`config.mk`:
```
export PLATFORM = asap7
export DESIGN_NAME = sumrest_seq_ctrl_flat
export DESIGN_NICKNAME = d
export VERILOG_FILES = /design/src/rtl/sumrest_seq_ctrl_if.sv /design/src/rtl/sumrest_seq_ctrl.sv /design/src/flat_wrapper.sv
export SDC_FILE = /design/constraint.sdc
export NUM_CORES = 1
export LEC_CHECK = 0
export ABC_AREA = 1
export BUFFER_PORTS_ARGS = -buffer_cell BUFx2_ASAP7_75t_R
export CORE_MARGIN = 0.5
export CORE_UTILIZATION = 51
export CORNER = BC
export CTS_CLUSTER_DIAMETER = 50
export CTS_CLUSTER_SIZE = 24
export DETAILED_ROUTE_END_ITERATION = 10
export GPL_ROUTABILITY_DRIVEN = 1
export PLACE_DENSITY = 0.78
export RECOVER_POWER = 100
export SETUP_SLACK_MARGIN = 30.0
export SYNTH_ARGS = -nofsm -noshare
export SYNTH_HDL_FRONTEND = slang
export SYNTH_SLANG_ARGS = --single-unit
```
`constraint.sdc`:
```
# times in ps, capacitances in fF
create_clock -name clk -period 153 [get_ports clk]
set_input_delay 15.3 -clock clk [delete_from_list [all_inputs] [get_ports clk]]
set_output_delay 15.3 -clock clk [all_outputs]
set_load 2 [all_outputs]
```
`src/rtl/sumrest_seq_ctrl_if.sv`:
```
// Bundle of operand/result handshake and external 4-bit slice signals for sumrest_seq_ctrl.
// slave = controller view, master = environment (operand source + slice) view.
interface sumrest_seq_ctrl_if #(
  parameter int NIBBLES = 4
);
  localparam int W = 4 * NIBBLES;

  logic         start;
  logic         resta;
  logic [W-1:0] op_a;
  logic [W-1:0] op_b;
  logic         busy;
  logic         done;
  logic [W-1:0] result;
  logic         carry;
  logic         overflow;
  logic         zero;
  logic [3:0]   slice_a;
  logic [3:0]   slice_b;
  logic         slice_cin;
  logic [3:0]   slice_s;
  logic         slice_cout;
  logic         slice_c3;

  modport slave (
    input  start, resta, op_a, op_b, slice_s, slice_cout, slice_c3,
    output busy, done, result, carry, overflow, zero, slice_a, slice_b, slice_cin
  );

  modport master (
    output start, resta, op_a, op_b, slice_s, slice_cout, slice_c3,
    input  busy, done, result, carry, overflow, zero, slice_a, slice_b, slice_cin
  );
endinterface

```
`src/rtl/sumrest_seq_ctrl.sv`:
```
// Nibble-serial W-bit add/subtract controller time-sharing one external 4-bit adder slice.
// LSB nibble first; carry chained through r_carry; B inverted and cin=1 for subtraction.
module sumrest_seq_ctrl #(
  parameter int NIBBLES = 4
) (
  input logic            clk,
  input logic            reset,
  sumrest_seq_ctrl_if.slave bus
);
  localparam int W    = 4 * NIBBLES;
  localparam int IDXW = $clog2(NIBBLES);

  typedef enum logic [1:0] {
    IDLE = 2'd0,
    RUN  = 2'd1,
    DONE = 2'd2
  } state_t;

  state_t            r_state;
  state_t            w_state_next;
  logic [W-1:0]      r_a;
  logic [W-1:0]      r_b;
  logic              r_resta;
  logic [W-1:0]      r_acc;
  logic [IDXW-1:0]   r_idx;
  logic              r_carry;
  logic [W-1:0]      r_result;
  logic              r_carry_out;
  logic              r_overflow;
  logic              r_zero;

  logic [W-1:0]      w_merged;
  logic              w_last;

  assign w_last = (r_idx == IDXW'(NIBBLES - 1));

  // Accumulator with the current slice sum dropped into the active nibble slot.
  for (genvar gi = 0; gi < NIBBLES; gi++) begin : g_merge
    assign w_merged[4*gi +: 4] = (r_idx == IDXW'(gi)) ? bus.slice_s : r_acc[4*gi +: 4];
  end

  // State register
  always_ff @(posedge clk) begin
    if (reset) begin
      r_state <= IDLE;
    end else begin
      r_state <= w_state_next;
    end
  end

  // Next-state logic
  always_comb begin
    w_state_next = r_state;
    case (r_state)
      IDLE:    if (bus.start) w_state_next = RUN;
      RUN:     if (w_last)    w_state_next = DONE;
      DONE:    w_state_next = IDLE;
      default: w_state_next = IDLE;
    endcase
  end

  // Output logic
  always_comb begin
    bus.busy      = 1'b0;
    bus.done      = 1'b0;
    bus.slice_a   = 4'h0;
    bus.slice_b   = 4'h0;
    bus.slice_cin = 1'b0;
    case (r_state)
      RUN: begin
        bus.busy      = 1'b1;
        bus.slice_a   = r_a[{r_idx, 2'b00} +: 4];
        bus.slice_b   = r_b[{r_idx, 2'b00} +: 4] ^ {4{r_resta}};
        bus.slice_cin = r_carry;
      end
      DONE: begin
        bus.busy = 1'b1;
        bus.done = 1'b1;
      end
      default: ;
    endcase
  end

  // Datapath: operand capture, nibble accumulation, flag update on the last RUN edge
  always_ff @(posedge clk) begin
    if (reset) begin
      r_a         <= '0;
      r_b         <= '0;
      r_resta     <= 1'b0;
      r_acc       <= '0;
      r_idx       <= '0;
      r_carry     <= 1'b0;
      r_result    <= '0;
      r_carry_out <= 1'b0;
      r_overflow  <= 1'b0;
      r_zero      <= 1'b0;
    end else begin
      case (r_state)
        IDLE: begin
          if (bus.start) begin
            r_a     <= bus.op_a;
            r_b     <= bus.op_b;
            r_resta <= bus.resta;
            r_acc   <= '0;
            r_idx   <= '0;
            r_carry <= bus.resta;
          end
        end
        RUN: begin
          r_acc   <= w_merged;
          r_carry <= bus.slice_cout;
          r_idx   <= r_idx + IDXW'(1);
          if (w_last) begin
            r_result    <= w_merged;
            r_carry_out <= bus.slice_cout;
            r_overflow  <= bus.slice_cout ^ bus.slice_c3;
            r_zero      <= (w_merged == '0);
          end
        end
        default: ;
      endcase
    end
  end

  assign bus.result   = r_result;
  assign bus.carry    = r_carry_out;
  assign bus.overflow = r_overflow;
  assign bus.zero     = r_zero;
endmodule

```
`src/flat_wrapper.sv`:
```
// flat-port wrapper written by rule: the top's interface ports become plain ports
module sumrest_seq_ctrl_flat 
#(
  parameter int NIBBLES = 4
)
  (clk, reset, bus_start, bus_resta, bus_op_a, bus_op_b, bus_slice_s, bus_slice_cout, bus_slice_c3, bus_busy, bus_done, bus_result, bus_carry, bus_overflow, bus_zero, bus_slice_a, bus_slice_b, bus_slice_cin);
  sumrest_seq_ctrl_if #(.NIBBLES(NIBBLES)) bus_i ();
  input logic clk;
  input logic reset;
  input wire logic [$bits(bus_i.start)-1:0] bus_start;
  input wire logic [$bits(bus_i.resta)-1:0] bus_resta;
  input wire logic [$bits(bus_i.op_a)-1:0] bus_op_a;
  input wire logic [$bits(bus_i.op_b)-1:0] bus_op_b;
  input wire logic [$bits(bus_i.slice_s)-1:0] bus_slice_s;
  input wire logic [$bits(bus_i.slice_cout)-1:0] bus_slice_cout;
  input wire logic [$bits(bus_i.slice_c3)-1:0] bus_slice_c3;
  output wire logic [$bits(bus_i.busy)-1:0] bus_busy;
  output wire logic [$bits(bus_i.done)-1:0] bus_done;
  output wire logic [$bits(bus_i.result)-1:0] bus_result;
  output wire logic [$bits(bus_i.carry)-1:0] bus_carry;
  output wire logic [$bits(bus_i.overflow)-1:0] bus_overflow;
  output wire logic [$bits(bus_i.zero)-1:0] bus_zero;
  output wire logic [$bits(bus_i.slice_a)-1:0] bus_slice_a;
  output wire logic [$bits(bus_i.slice_b)-1:0] bus_slice_b;
  output wire logic [$bits(bus_i.slice_cin)-1:0] bus_slice_cin;
  assign bus_i.start = bus_start;
  assign bus_i.resta = bus_resta;
  assign bus_i.op_a = bus_op_a;
  assign bus_i.op_b = bus_op_b;
  assign bus_i.slice_s = bus_slice_s;
  assign bus_i.slice_cout = bus_slice_cout;
  assign bus_i.slice_c3 = bus_slice_c3;
  assign bus_busy = bus_i.busy;
  assign bus_done = bus_i.done;
  assign bus_result = bus_i.result;
  assign bus_carry = bus_i.carry;
  assign bus_overflow = bus_i.overflow;
  assign bus_zero = bus_i.zero;
  assign bus_slice_a = bus_i.slice_a;
  assign bus_slice_b = bus_i.slice_b;
  assign bus_slice_cin = bus_i.slice_cin;
  sumrest_seq_ctrl #(.NIBBLES(NIBBLES)) u_core (.clk(clk), .reset(reset), .bus(bus_i));
endmodule
```
== Word-level counts from Yosys, hierarchy flattened ==
Index checks and enable logic that the tools add are counted.

* Output and inout port bits: 30
* Logic and storage cells: 50
* Input bits: 42
* Bits in registers: 73

* Shift operators: 2
* Multiplexer cells: 18
* Reductions and logical operators: 9
* $add $sub $neg: 1
* Bitwise logic cells: 2
* Equal/unequal tests: 7

{| class="wikitable"
|+ Operators by type and width
! cell !! count
|-
| case mux 16 bit (2 select lines) || 1
|-
| indexed part select 16 x 5 -> 4 bit || 2
|-
| 2-to-1 mux 4 bit || 6
|-
| logical NOT 16 bit || 1
|-
| 2-to-1 mux 16 bit || 1
|-
| case mux 2 bit (2 select lines) || 2
|-
| AND reduction 2 bit || 4
|-
| equality test 2 bit (second input constant) || 3
|-
| 2-to-1 mux 2 bit || 3
|-
| equality test 2 x 1 -> 1 bit (second input constant) || 2
|-
| logical NOT 2 bit || 2
|-
| 2-to-1 mux 1 bit || 4
|-
| XOR 4 bit || 1
|-
| adder 2 x 1 -> 2 bit (second input constant) || 1
|-
| != test 2 x 1 -> 1 bit (second input constant) || 1
|-
| != test 2 bit (second input constant) || 1
|-
| case mux 1 bit (2 select lines) || 1
|-
| nonzero test 2 bit || 1
|-
| OR reduction 2 bit || 1
|-
| XOR 1 bit || 1
|}

== Logic depth before layout (Yosys ltp) ==
Gate-level depths: netlist (run 1).

* Depth in word-level cells: 3
* Gate-level depth with buffers: 10
* Mapped depth without buffers: 8

== Worst setup path before layout (run 1) ==
No wires, ideal clock.

* Path kind: flip-flop to output port
* Start: register u_core.r_idx[0]
* End: output bus_slice_b[2]
* Data required time: 137.7 ps
* Arrival: 149.3 ps
* Path slack: -11.6 ps
* Cell stages (with the launch flop): 8
* Cells stage by stage: DFFHQNx1 -> BUFx6f -> BUFx6f -> NOR2x1 -> NAND2x1 -> AND4x1 -> OAI21x1 -> AOI21x1

* Cells in the longest elaborated chain, start to end: 3

{| class="wikitable"
|+ Ends and longest elaborated chain
! element !! RTL line !! source
|-
| start, declared || sumrest_seq_ctrl.sv:25 || <nowiki>logic [IDXW-1:0] r_idx;</nowiki>
|-
| start signal, assigned || sumrest_seq_ctrl.sv:112 || <nowiki>r_idx <= r_idx + IDXW'(1);</nowiki>
|-
| indexed part select 16 x 5 -> 4 bit || sumrest_seq_ctrl.sv:73 || <nowiki>bus.slice_b = r_b[{r_idx, 2'b00} +: 4] ^ {4{r_resta}};</nowiki>
|-
| XOR 4 bit || sumrest_seq_ctrl.sv:73 ||
|-
| 2-to-1 mux 4 bit || sumrest_seq_ctrl.sv:69 || <nowiki>case (r_state)</nowiki>
|-
| end, declared || flat_wrapper.sv:24 || <nowiki>output wire logic [$bits(bus_i.slice_b)-1:0] bus_slice_b;</nowiki>
|}

Every way passes these cells.

== Final worst setup path (run 1) ==
Same ends and word-level chain as after synthesis.

==> reports/results.txt, run 1 <==
Status -> finished with violations
Failing checks -> setup timing
Avg WL per Cell -> 1.77 um
Ys Warns -> 1
Clock Power Share -> 0.247
Synthesized flop and latch total -> 72
Combinational fraction of design power -> 0.283
Post-DP Area -> 63.0 um2
GP Congestion -> 0.559
Final WL -> 1330 um
Max cap viols -> 0
Syn_nets -> 481
Synth Cell Area -> 54.1 um2
Design Power -> 1.63 mW
GRT Total Usage -> 0.125
Iter 0 DRT Violations -> 82
Number of cell rows -> 38
Design area -> 79.8 um2
Antenna viol nets, final -> 0
H-tree depth -> 3
Int Pwr -> 1.15 mW
Pleak -> 59.7 nW
Layout Nets -> 710
Worst-Skew Late Latency -> 47 ps
Sw frac -> 0.291
Post-synth top area share -> 0.388
Sequential area share after synthesis -> 0.388
Worst setup path start -> u_core.r_idx[0]
CP startpoint kind -> flip-flop
Critical path class -> reg -> out
Slew of the pin with the lowest slew margin -> 75.2 ps
RSZ-0062 raised after global routing -> true
Reg-to-Reg Start -> u_core.r_idx[0]
Power per cell area -> 20400 mW/mm2
Crit end category -> primary output
Top post-synthesis cells by area -> DFFHQNx1 39%, OA21x2 20%, INVx1 6.5%
Drt drc -> 0
Final hold violation count -> 0
Area taken by multi-input logic gates -> 28.0 um2
Synthesized area per cell -> 0.123 um2
CP Capture Point -> bus_slice_b[2]
P_sw -> 0.473 mW
Diodes inserted -> 0
Clk sinks -> 72
Mapped Cells -> 439
Max Slew Vio Count -> 0
Final setup TNS -> -2310 ps
I/O pin total -> 72
Fillers -> 424
TritonCTS Buffers -> 9
Vias -> 4766
WHS -> 3.69 ps
Commonest non-fill, non-tap cell in the layout -> BUFx2
FF+latch area -> 21.0 um2
R2R setup slack -> -61 ps
Max Fclk -> 4.35 GHz
Maximum vdd ir drop -> 9120 uV
Global route overflow -> 0
Vias/cell -> 6.36
Reg2Reg Depth -> 13
Clk_skew -> 4.17 ps
CP Data Arrival Time -> 214 ps
Clock buffer depth -> 2
Final min period -> 230 ps
Die area -> 128 um2
DR pass1 iterations -> 4
Clk root buf -> BUFx2
Sequential share of power -> 0.470
Die height -> 11.3 um
Core Box Area -> 105 um2
Vias in the first global route -> 4345
HPWL after DPL -> 724 um
Crit share post-route -> 1.50
Worst reg2reg path endpoint -> u_core.bus.zero
Critical Path RT -> 138 ps
Worst min path class -> in -> reg
Port bufs -> 71
Pre-CTS setup slack -> -28.6 ps
Cell accounting for the most synthesized area -> DFFHQNx1
Syn-to-layout area delta -> 47.6%
Final worst slack -> -76.7 ps
Synth cell types -> 25
Share of cells above drive strength 1 -> 0.636
Highest net fanout along the worst path -> 5
Setup violations, final -> 83
First-pass GRT wire length -> 2010 um
Initial Util -> 0.514
Hold path start -> bus_op_b[1]
Die width -> 11.3 um
Slew headroom -> 0.765
Most frequent cells in the layout -> 148 x BUFx2, 105 x OA21x2, 77 x INVx1, 73 x BUFx3, 71 x DFFHQNx1
TritonCTS clock tree -> built
Clk slew on worst S/H paths -> 26 ps
Largest net degree at the start of global routing -> 45
==> logic make-up (layout without fill, tap and decap cells) <==
group                     count (synthesis)  count (layout)  share of synthesized area
xor gates and xnor gates                  1               1                    0.00296
and+or+nand+nor                          85              85                      0.158
AOI/OAI and AO/OA                       164             164                      0.327
buffers and inverters                   117             351                      0.123
DFF                                      72              72                      0.388
==> what timing repair did <==
item,4_1_cts,5_1_grt
setup endpoints to repair,102,102
hold buffers,69,4
endpoints found under the hold margin,37,4
pin swaps,30,31
gates resized for setup,90,31
gates cloned,9,3
setup buffers,37,19
==> through the flow <==
stage | std cells | utilization
2_1_floorplan | 439 | -
3_3_place_gp | 592 | 0.598
4_1_cts | 723 | 0.725
3_5_place_dp | 592 | 0.598
6_report | 749 | 0.758
5_1_grt | 749 | 0.758
==> per-layer routing <==
| metal | wire (um) | track usage |
|---|---|---|
| M6 | 0 | 0 |
| M5 | 43 | 0.0468 |
| M7 | 0 | 0 |
| M4 | 138 | 0.0301 |
| M2 | 444 | 0.276 |
| M3 | 701 | 0.258 |
==> final cells by class <==
type,count,area share
clock inverter,2,0.00183
timing repair buffer,249,0.289
sequential,72,0.263
timing repair inverter,3,0.00438
clock buffer,14,0.0144
inverter,83,0.0486
multi-input combinational,250,0.351
tap,76,0.0278
==> cells in the mapped netlist, drive strengths merged <==
master	number
AND3	2
XOR2	1
AO22	14
AO21	3
AND2	21
DFFHQN	72
NOR2	20
OA211	2
NAND2	27
OAI21	14
AND4	1
BUF	34
INV	83
AO32	17
OR2	1
AOI21	9
OA21	105
NAND3	13
==> how the worst min path moves through the flow <==
stage | end | slack (ps) | cells after the start
final | u_core.r_b[1] | 4 | 4
after global routing | u_core.r_b[8] | 0.5 | 4
after CTS | u_core.r_a[2] | 2 | 4
after detailed placement | u_core.bus.zero | 28 | 2
after global placement | u_core.bus.zero | 28 | 2
after floorplan | u_core.bus.zero | 10 | 1
==> power by group through the flow <==
stage,sequential [mW],clock (mW),combinational [mW]
floorplan,0.787,0,0.266
global route,0.765,0.424,0.475
global placement,0.791,0,0.310
detailed placement,0.792,0,0.312
CTS,0.763,0.400,0.424
finish,0.763,0.402,0.461
==> flip-flops by register name (all words and copies together) (netlist names) <==
signal and flops:
u_core.bus.result 16, u_core.r_a 16, u_core.r_b 16, u_core.r_acc 15, u_core.r_idx 2, u_core.r_state 2
u_core.bus.carry 1, u_core.bus.overflow 1, u_core.bus.zero 1, u_core.r_carry 1, u_core.r_resta 1
==> critical path: stages, from the launching register on <==
cell and delay [ps]:
DFFHQNx2 50, BUFx3 18, INVx3 7, NOR2x2 12, NAND2x1 12, AND4x1 27, OAI21x1 10, AOI21x1 12
BUFx3 16
Power figures use the tool's default switching activity.
==> run 2: changes to the inputs <==
--- a/config.mk
+++ b/config.mk
@@ -7,14 +7,16 @@
 export LEC_CHECK = 0
 export ABC_AREA = 1
 export BUFFER_PORTS_ARGS = -buffer_cell BUFx2_ASAP7_75t_R
+export CELL_PAD_IN_SITES_DETAIL_PLACEMENT = 1
+export CELL_PAD_IN_SITES_GLOBAL_PLACEMENT = 1
 export CORE_MARGIN = 0.5
-export CORE_UTILIZATION = 51
+export CORE_UTILIZATION = 40
 export CORNER = BC
 export CTS_CLUSTER_DIAMETER = 50
 export CTS_CLUSTER_SIZE = 24
 export DETAILED_ROUTE_END_ITERATION = 10
 export GPL_ROUTABILITY_DRIVEN = 1
-export PLACE_DENSITY = 0.78
+export PLACE_DENSITY_LB_ADDON = 0.1
 export RECOVER_POWER = 100
 export SETUP_SLACK_MARGIN = 30.0
 export SYNTH_ARGS = -nofsm -noshare
==> run 2 against run 1 <==
  * The flow still finishes with violations (setup timing)
  * Sequential power about the same
  * Via count shrank 0.99%
  * Die area grew 25%
  * Clock skew shrank 0.92 ps
  * Design area up 0.84%
  * Global-route usage decreased by 0.96 points
  * Critical path depth unchanged
  * Routed wire length grew 9.8%
  * Maximum frequency increased by 2.8%
  * Hold slack lost 1.3 ps
  * Power increased by 16%
  * Critical endpoint unchanged
==> reports/results.txt, run 2 (synthesized netlist as in run 1, its figures left out) <==
Critical path class -> reg -> out (unchanged)
Sequential share of power -> 0.404 (was 0.470)
HPWL after DPL -> 858 um (was 724 um)
Drt drc -> 0 (unchanged)
Worst min path class -> in -> reg (unchanged)
Core Box Area -> 131 um2 (was 105 um2)
Layout Nets -> 711 (was 710)
Iter 0 DRT Violations -> 64 (was 82)
Die area -> 160 um2 (was 128 um2)
Critical Path RT -> 138 ps (about the same)
Slew of the pin with the lowest slew margin -> 66.5 ps (was 75.2 ps)
DR WL M3 -> 791 um (was 701 um)
CP startpoint kind -> flip-flop (unchanged)
WHS -> 2.42 ps (was 3.69 ps)
Most frequent cells in the layout -> 133 x BUFx2, 105 x OA21x2, 77 x INVx1, 73 x BUFx3, 72 x DFFHQNx1 (was 148 x BUFx2, 105 x OA21x2, 77 x INVx1, 73 x BUFx3, 71 x DFFHQNx1)
Crit share post-route -> 1.46 (was 1.50)
Highest routing layer actually used -> M5 (unchanged)
TritonCTS Buffers -> 9 (unchanged)
Syn-to-layout area delta -> 48.8% (was 47.6%)
Combinational fraction of design power -> 0.237 (was 0.283)
Final WL -> 1460 um (was 1330 um)
GRT Total Usage -> 0.116 (was 0.125)
Final hold violation count -> 0 (unchanged)
Final min period -> 224 ps (was 230 ps)
Max cap viols -> 0 (unchanged)
Clk sinks -> 72 (unchanged)
Vias in the first global route -> 4764 (was 4345)
Worst Hold Path EP -> u_core.bus.result[15] (was u_core.r_b[1])
Final worst slack -> -70.5 ps (was -76.7 ps)
Reg-to-Reg Start -> u_core.r_state[1] (was u_core.r_idx[0])
Clk root buf -> BUFx4 (was BUFx2)
P_sw -> 0.496 mW (was 0.473 mW)
Slew headroom -> 0.792 (was 0.765)
Largest net degree at the start of global routing -> 34 (was 45)
RSZ-0062 raised after global routing -> true (unchanged)
DR pass1 iterations -> 3 (was 4)
TritonCTS clock tree -> built (unchanged)
Status -> finished with violations (unchanged)
CP Data Arrival Time -> 208 ps (was 214 ps)
R2R setup slack -> -44 ps (was -61 ps)
Failing checks -> setup timing (unchanged)
GP Congestion -> 0.523 (was 0.559)
Vias/cell -> 6.23 (was 6.36)
Clk slew on worst S/H paths -> 19 ps (was 26 ps)
Clock Power Share -> 0.359 (was 0.247)
First-pass GRT wire length -> 2300 um (was 2010 um)
Routed length on M4 -> 83 um (was 138 um)
Fillers -> 1020 (was 424)
Worst-Skew Late Latency -> 48 ps (was 47 ps)
Setup violations, final -> 83 (unchanged)
Global route overflow -> 0 (unchanged)
Commonest non-fill, non-tap cell in the layout -> BUFx2 (unchanged)
Clk_skew -> 3.25 ps (was 4.17 ps)
Hold path start -> bus_slice_s[3] (was bus_op_b[1])
Hold Path Cell Cnt -> 3 (was 4)
Crit end category -> primary output (unchanged)
Pleak -> 61.0 nW (was 59.7 nW)
Initial Util -> 0.413 (was 0.514)
Design Power -> 1.89 mW (was 1.63 mW)
Max Slew Vio Count -> 0 (unchanged)
Sw frac -> 0.262 (was 0.291)
Worst reg2reg path endpoint -> u_core.r_b[14] (was u_core.bus.zero)
Clock buffer depth -> 2 (unchanged)
Die width -> 12.6 um (was 11.3 um)
Antenna viol nets, final -> 0 (unchanged)
Int Pwr -> 1.39 mW (was 1.15 mW)
Port bufs -> 71 (unchanged)
Highest net fanout along the worst path -> 5 (unchanged)
Diodes inserted -> 0 (unchanged)
Die height -> 12.6 um (was 11.3 um)
Reg2Reg Depth -> 9 (was 13)
Share of cells above drive strength 1 -> 0.625 (was 0.636)
Number of cell rows -> 42 (was 38)
Vias -> 4719 (was 4766)
I/O pin total -> 72 (unchanged)
Max Fclk -> 4.47 GHz (was 4.35 GHz)
Maximum vdd ir drop -> 10100 uV (was 9120 uV)
Power per cell area -> 23500 mW/mm2 (was 20400 mW/mm2)
Avg WL per Cell -> 1.92 um (was 1.77 um)
H-tree depth -> 3 (unchanged)
M2 wire length -> 548 um (was 444 um)
-- run 2: changes by cell type in the layout (fill, tap and decap cells not counted), moves of 2 or more --
| cell | previous run | this run |
|---|---|---|
| BUFx12f | 9 | 4 |
| BUFx2 | 148 | 133 |
| BUFx24 | 0 | 2 |
| BUFx4 | 1 | 9 |
| BUFx6f | 29 | 37 |
| INVx3 | 5 | 1 |
| INVx5 | 0 | 3 |
| NAND2x1 | 20 | 24 |
| NAND2x2 | 7 | 3 |
| NAND3x1 | 9 | 12 |
| NAND3x2 | 4 | 1 |
-- run 2: what timing repair did --
action | 4_1_cts | 5_1_grt
pin swaps | 29 | 22
hold buffers | 69 | 0
hold endpoints to repair | 37 | 0
cloned | 11 | 1
setup endpoints to repair | 102 | 102
setup buffers | 37 | 14
gates resized for setup | 111 | 15
-- run 2: through the flow --
stage / std cells / util / TNS (ps) / worst slack, ps / cell area (um2)
2_1_floorplan: 439 / - / -55.3 / -6.42 / 55.5
3_3_place_gp: 610 / 0.492 / -936 / -24.2 / 64.4
3_5_place_dp: 610 / 0.492 / -995 / -29.0 / 64.4
4_1_cts: 743 / 0.603 / -2063 / -67.0 / 79.1
5_1_grt: 758 / 0.614 / -3285 / -79.2 / 80.5
6_report: 758 / 0.614 / -2958 / -70.5 / 80.5
-- run 2: worst max path at each step --
| stage | from | end | slack, ps | cells past startpoint |
|---|---|---|---|---|
| final | u_core.r_idx[0] | bus_slice_b[2] | -71 | 8 |
| after global routing | u_core.r_idx[0] | bus_slice_b[2] | -79 | 8 |
| after detailed placement | u_core.r_idx[0] | u_core.bus.zero | -29 | 10 |
| after global placement | u_core.r_idx[0] | u_core.bus.zero | -24 | 10 |
| after CTS | u_core.r_idx[1] | bus_slice_b[0] | -67 | 7 |
| after floorplan | u_core.r_idx[0] | bus_slice_b[2] | -6 | 7 |
-- run 2: final cells by class --
type	instances	area, um2	area share
clock buffers	15	2.33	0.0290
clock inverters	1	0.102	0.00127
multi-input cells	250	27.3	0.339
flip-flops and latches	72	21.0	0.261
repair inverters	5	0.642	0.00797
well taps	84	2.45	0.0304
inverters	83	4.01	0.0498
repair buffers	248	22.7	0.282
-- run 2: power groups by stage --
| stage | Sequential [mW] | Clock (mW) | Combinational (mW) |
|---|---|---|---|
| detailed placement | 0.790 | 0 | 0.337 |
| global route | 0.765 | 0.703 | 0.465 |
| finish | 0.764 | 0.679 | 0.448 |
| global placement | 0.790 | 0 | 0.335 |
| CTS | 0.764 | 0.681 | 0.437 |
| floorplan | 0.787 | 0 | 0.266 |
-- run 2: critical path, stage by stage (launching register included) --
cell,delay (ps)
DFFHQNx1,44
BUFx6f,20
INVx5,7
NOR2x2,10
NAND2x1,10
AND4x1,28
OAI21x1,10
AOI21x1,11
BUFx3,16
-- run 2: metal layers --
metal / track usage / vias up
M6: 0 / 0
M2: 0.232 / 2566
M7: 0 / -
M1: - / 1893
M5: 0.0309 / 0
M3: 0.262 / 203
M4: 0.0296 / 57
==> run 3: changes to the inputs <==
==> constraint.sdc (replaced) <==
# times in ps, capacitances in fF
create_clock -name clk -period 153 [get_ports clk]
set_input_delay 15.3 -clock clk [delete_from_list [all_inputs] [get_ports clk]]
set_output_delay 15.3 -clock clk [all_outputs]
set_load 1 [all_outputs]
==> run 3 against run 2 <==
  * The flow still finishes with violations (setup timing)
  * Die area is the same
  * Maximum frequency grew 1.8%
  * Flip-flop and latch count stayed put
==> reports/results.txt, run 3 (synthesized netlist as in run 1, its figures left out) <==
Die width -> 12.6 um (unchanged)
Highest net fanout along the worst path -> 5 (unchanged)
Syn-to-layout area delta -> 44.3% (was 48.8%)
Final min period -> 220 ps (was 224 ps)
Post-Place Cells -> 609 (was 610)
M2 wire length -> 497 um (was 548 um)
Vias -> 4606 (was 4719)
TritonCTS clock tree -> built (unchanged)
First-pass GRT wire length -> 2240 um (was 2300 um)
Port bufs -> 71 (unchanged)
Vias in the first global route -> 4716 (was 4764)
Clk slew on worst S/H paths -> 18 ps (was 19 ps)
Clock buffer depth -> 2 (unchanged)
Crit-path max cell delay -> 41 ps (was 44 ps)
Final hold violation count -> 0 (unchanged)
Share of cells above drive strength 1 -> 0.617 (was 0.625)
Hold path start -> reset (was bus_slice_s[3])
Worst setup path start -> u_core.r_idx[0] (unchanged)
Worst-Skew Late Latency -> 47 ps (was 48 ps)
Fillers -> 1020 (unchanged)
Vias/cell -> 6.26 (was 6.23)
Antenna viol nets, final -> 0 (unchanged)
Clk_skew -> 2.45 ps (was 3.25 ps)
Most frequent cells in the layout -> 135 x BUFx2, 105 x OA21x2, 76 x INVx1, 72 x DFFHQNx1, 60 x BUFx3 (was 133 x BUFx2, 105 x OA21x2, 77 x INVx1, 73 x BUFx3, 72 x DFFHQNx1)
Worst path most repeated cell -> BUFx3
Status -> finished with violations (unchanged)
Failing checks -> setup timing (unchanged)
Slowest-stage cell, CP -> DFFHQNx1 (unchanged)
CP delay by family, top -> buffers and inverters (was simple AND/OR/NAND/NOR gates)
Core Box Area -> 131 um2 (unchanged)
Largest net degree at the start of global routing -> 36 (was 34)
Number of cell rows -> 42 (unchanged)
Iter 0 DRT Violations -> 46 (was 64)
Drt drc -> 0 (unchanged)
Pre-CTS setup slack -> -21.0 ps (was -29.0 ps)
Slew headroom -> 0.785 (was 0.792)
Final worst slack -> -66.6 ps (was -70.5 ps)
Avg WL per Cell -> 1.89 um (was 1.92 um)
CP startpoint kind -> flip-flop (unchanged)
Maximum vdd ir drop -> 7010 uV (was 10100 uV)
Layout Nets -> 690 (was 711)
Pleak -> 57.2 nW (was 61.0 nW)
Clk root buf -> BUFx4 (unchanged)
CP Data Arrival Time -> 204 ps (was 208 ps)
Highest routing layer actually used -> M5 (unchanged)
Critical Path RT -> 138 ps (about the same)
Max cap viols -> 0 (unchanged)
CP Buf/Inv Count -> 3 (unchanged)
Crit-path cells -> BUFx3, BUFx6f, NOR2x2, NAND2x1, AND4x1, OAI21x1, AOI21x1, BUFx3 (was BUFx6f, INVx5, NOR2x2, NAND2x1, AND4x1, OAI21x1, AOI21x1, BUFx3)
Design Power -> 1.76 mW (was 1.89 mW)
WHS -> 1.78 ps (was 2.42 ps)
Final WL -> 1390 um (was 1460 um)
Critical path class -> reg -> out (unchanged)
Final setup TNS -> -2753 ps (was -2958 ps)
Global route overflow -> 0 (unchanged)
Power per cell area -> 22500 mW/mm2 (was 23500 mW/mm2)
Crit share post-route -> 1.44 (was 1.46)
GRT Total Usage -> 0.111 (was 0.116)
DR pass1 iterations -> 4 (was 3)
Max Slew Vio Count -> 0 (unchanged)
Commonest non-fill, non-tap cell in the layout -> BUFx2 (unchanged)
DR WL M3 -> 776 um (was 791 um)
Slew of the pin with the lowest slew margin -> 68.8 ps (was 66.5 ps)
Setup violations, final -> 82 (was 83)
Reg-to-Reg Start -> u_core.r_idx[1] (was u_core.r_state[1])
Max Fclk -> 4.55 GHz (was 4.47 GHz)
I/O pin total -> 72 (unchanged)
H-tree depth -> 3 (unchanged)
Die height -> 12.6 um (unchanged)
GP Congestion -> 0.533 (was 0.523)
Routed length on M4 -> 78 um (was 83 um)
Finished Layout Cells -> 736 (was 758)
HPWL after DPL -> 845 um (was 858 um)
Die area -> 160 um2 (unchanged)
Worst min path class -> in -> reg (unchanged)
Diodes inserted -> 0 (unchanged)
Clk sinks -> 72 (unchanged)
RSZ-0062 raised after global routing -> true (unchanged)
Initial Util -> 0.413 (unchanged)
TritonCTS Buffers -> 9 (unchanged)
Crit end category -> primary output (unchanged)
-- run 3: changes by cell type in the layout (fill, tap and decap cells not counted), sizes merged --
| cell | before | now |
|---|---|---|
| BUF | 263 | 243 |
| INV | 89 | 87 |
-- run 3: metrics by stage --
step           area [um2]  utilization
6_report             78.1        0.596
5_1_grt              78.1        0.596
4_1_cts              76.4        0.583
3_5_place_dp         64.0        0.489
3_3_place_gp         64.0        0.489
2_1_floorplan        55.5            -
-- run 3: area by class of cell --
cell class / instances / area, um2 / share of cell area
multi-input combinational: 250 / 27.8 / 0.356
sequential: 72 / 21.0 / 0.269
timing repair buffer: 229 / 20.7 / 0.265
inverter: 83 / 3.95 / 0.0506
tap: 84 / 2.45 / 0.0314
clock buffer: 14 / 1.81 / 0.0232
timing repair inverter: 3 / 0.306 / 0.00392
clock inverter: 1 / 0.0729 / 0.000934
-- run 3: routing by layer --
| metal | global-route usage | vias to the layer above |
|---|---|---|
| M7 | 0 | - |
| M6 | 0 | 0 |
| M5 | 0.0351 | 0 |
| M4 | 0.0256 | 55 |
| M3 | 0.257 | 197 |
| M2 | 0.216 | 2507 |
| M1 | - | 1847 |
-- run 3: final timing paths --
| check | endpoint | slack [ps] | cells past startpoint |
|---|---|---|---|
| worst min register to register | u_core.bus.result[13] | 47 | 2 |
| worst min-delay path | u_core.bus.zero | 2 | 4 |
| worst max-delay path | bus_slice_b[2] | -67 | 8 |
| worst max register to register | u_core.bus.zero | -48 | 13 |
-- run 3: repair_timing --
item                                    CTS  global route
endpoints found under the hold margin    37             0
endpoints found under the setup margin  102           102
setup buffers                            20            14
cloned                                    8             2
hold buffers                             68             0
pin swaps                                10            21
resized for setup                        98            13
-- run 3: worst reg2reg max path, delay by kind of cell, from the launching register on --
kind	cells	stage delay, ps
AOI/OAI and AO/OA	2	20
buffers and inverters	6	82
DFF	1	39
and+or+nand+nor	5	59
-- run 3: power breakdown --
part	switching [mW]	total [mW]	internal, mW
Combinational	0.198	0.440	0.242
Clock	0.257	0.556	0.299
Sequential	0.0135	0.765	0.751
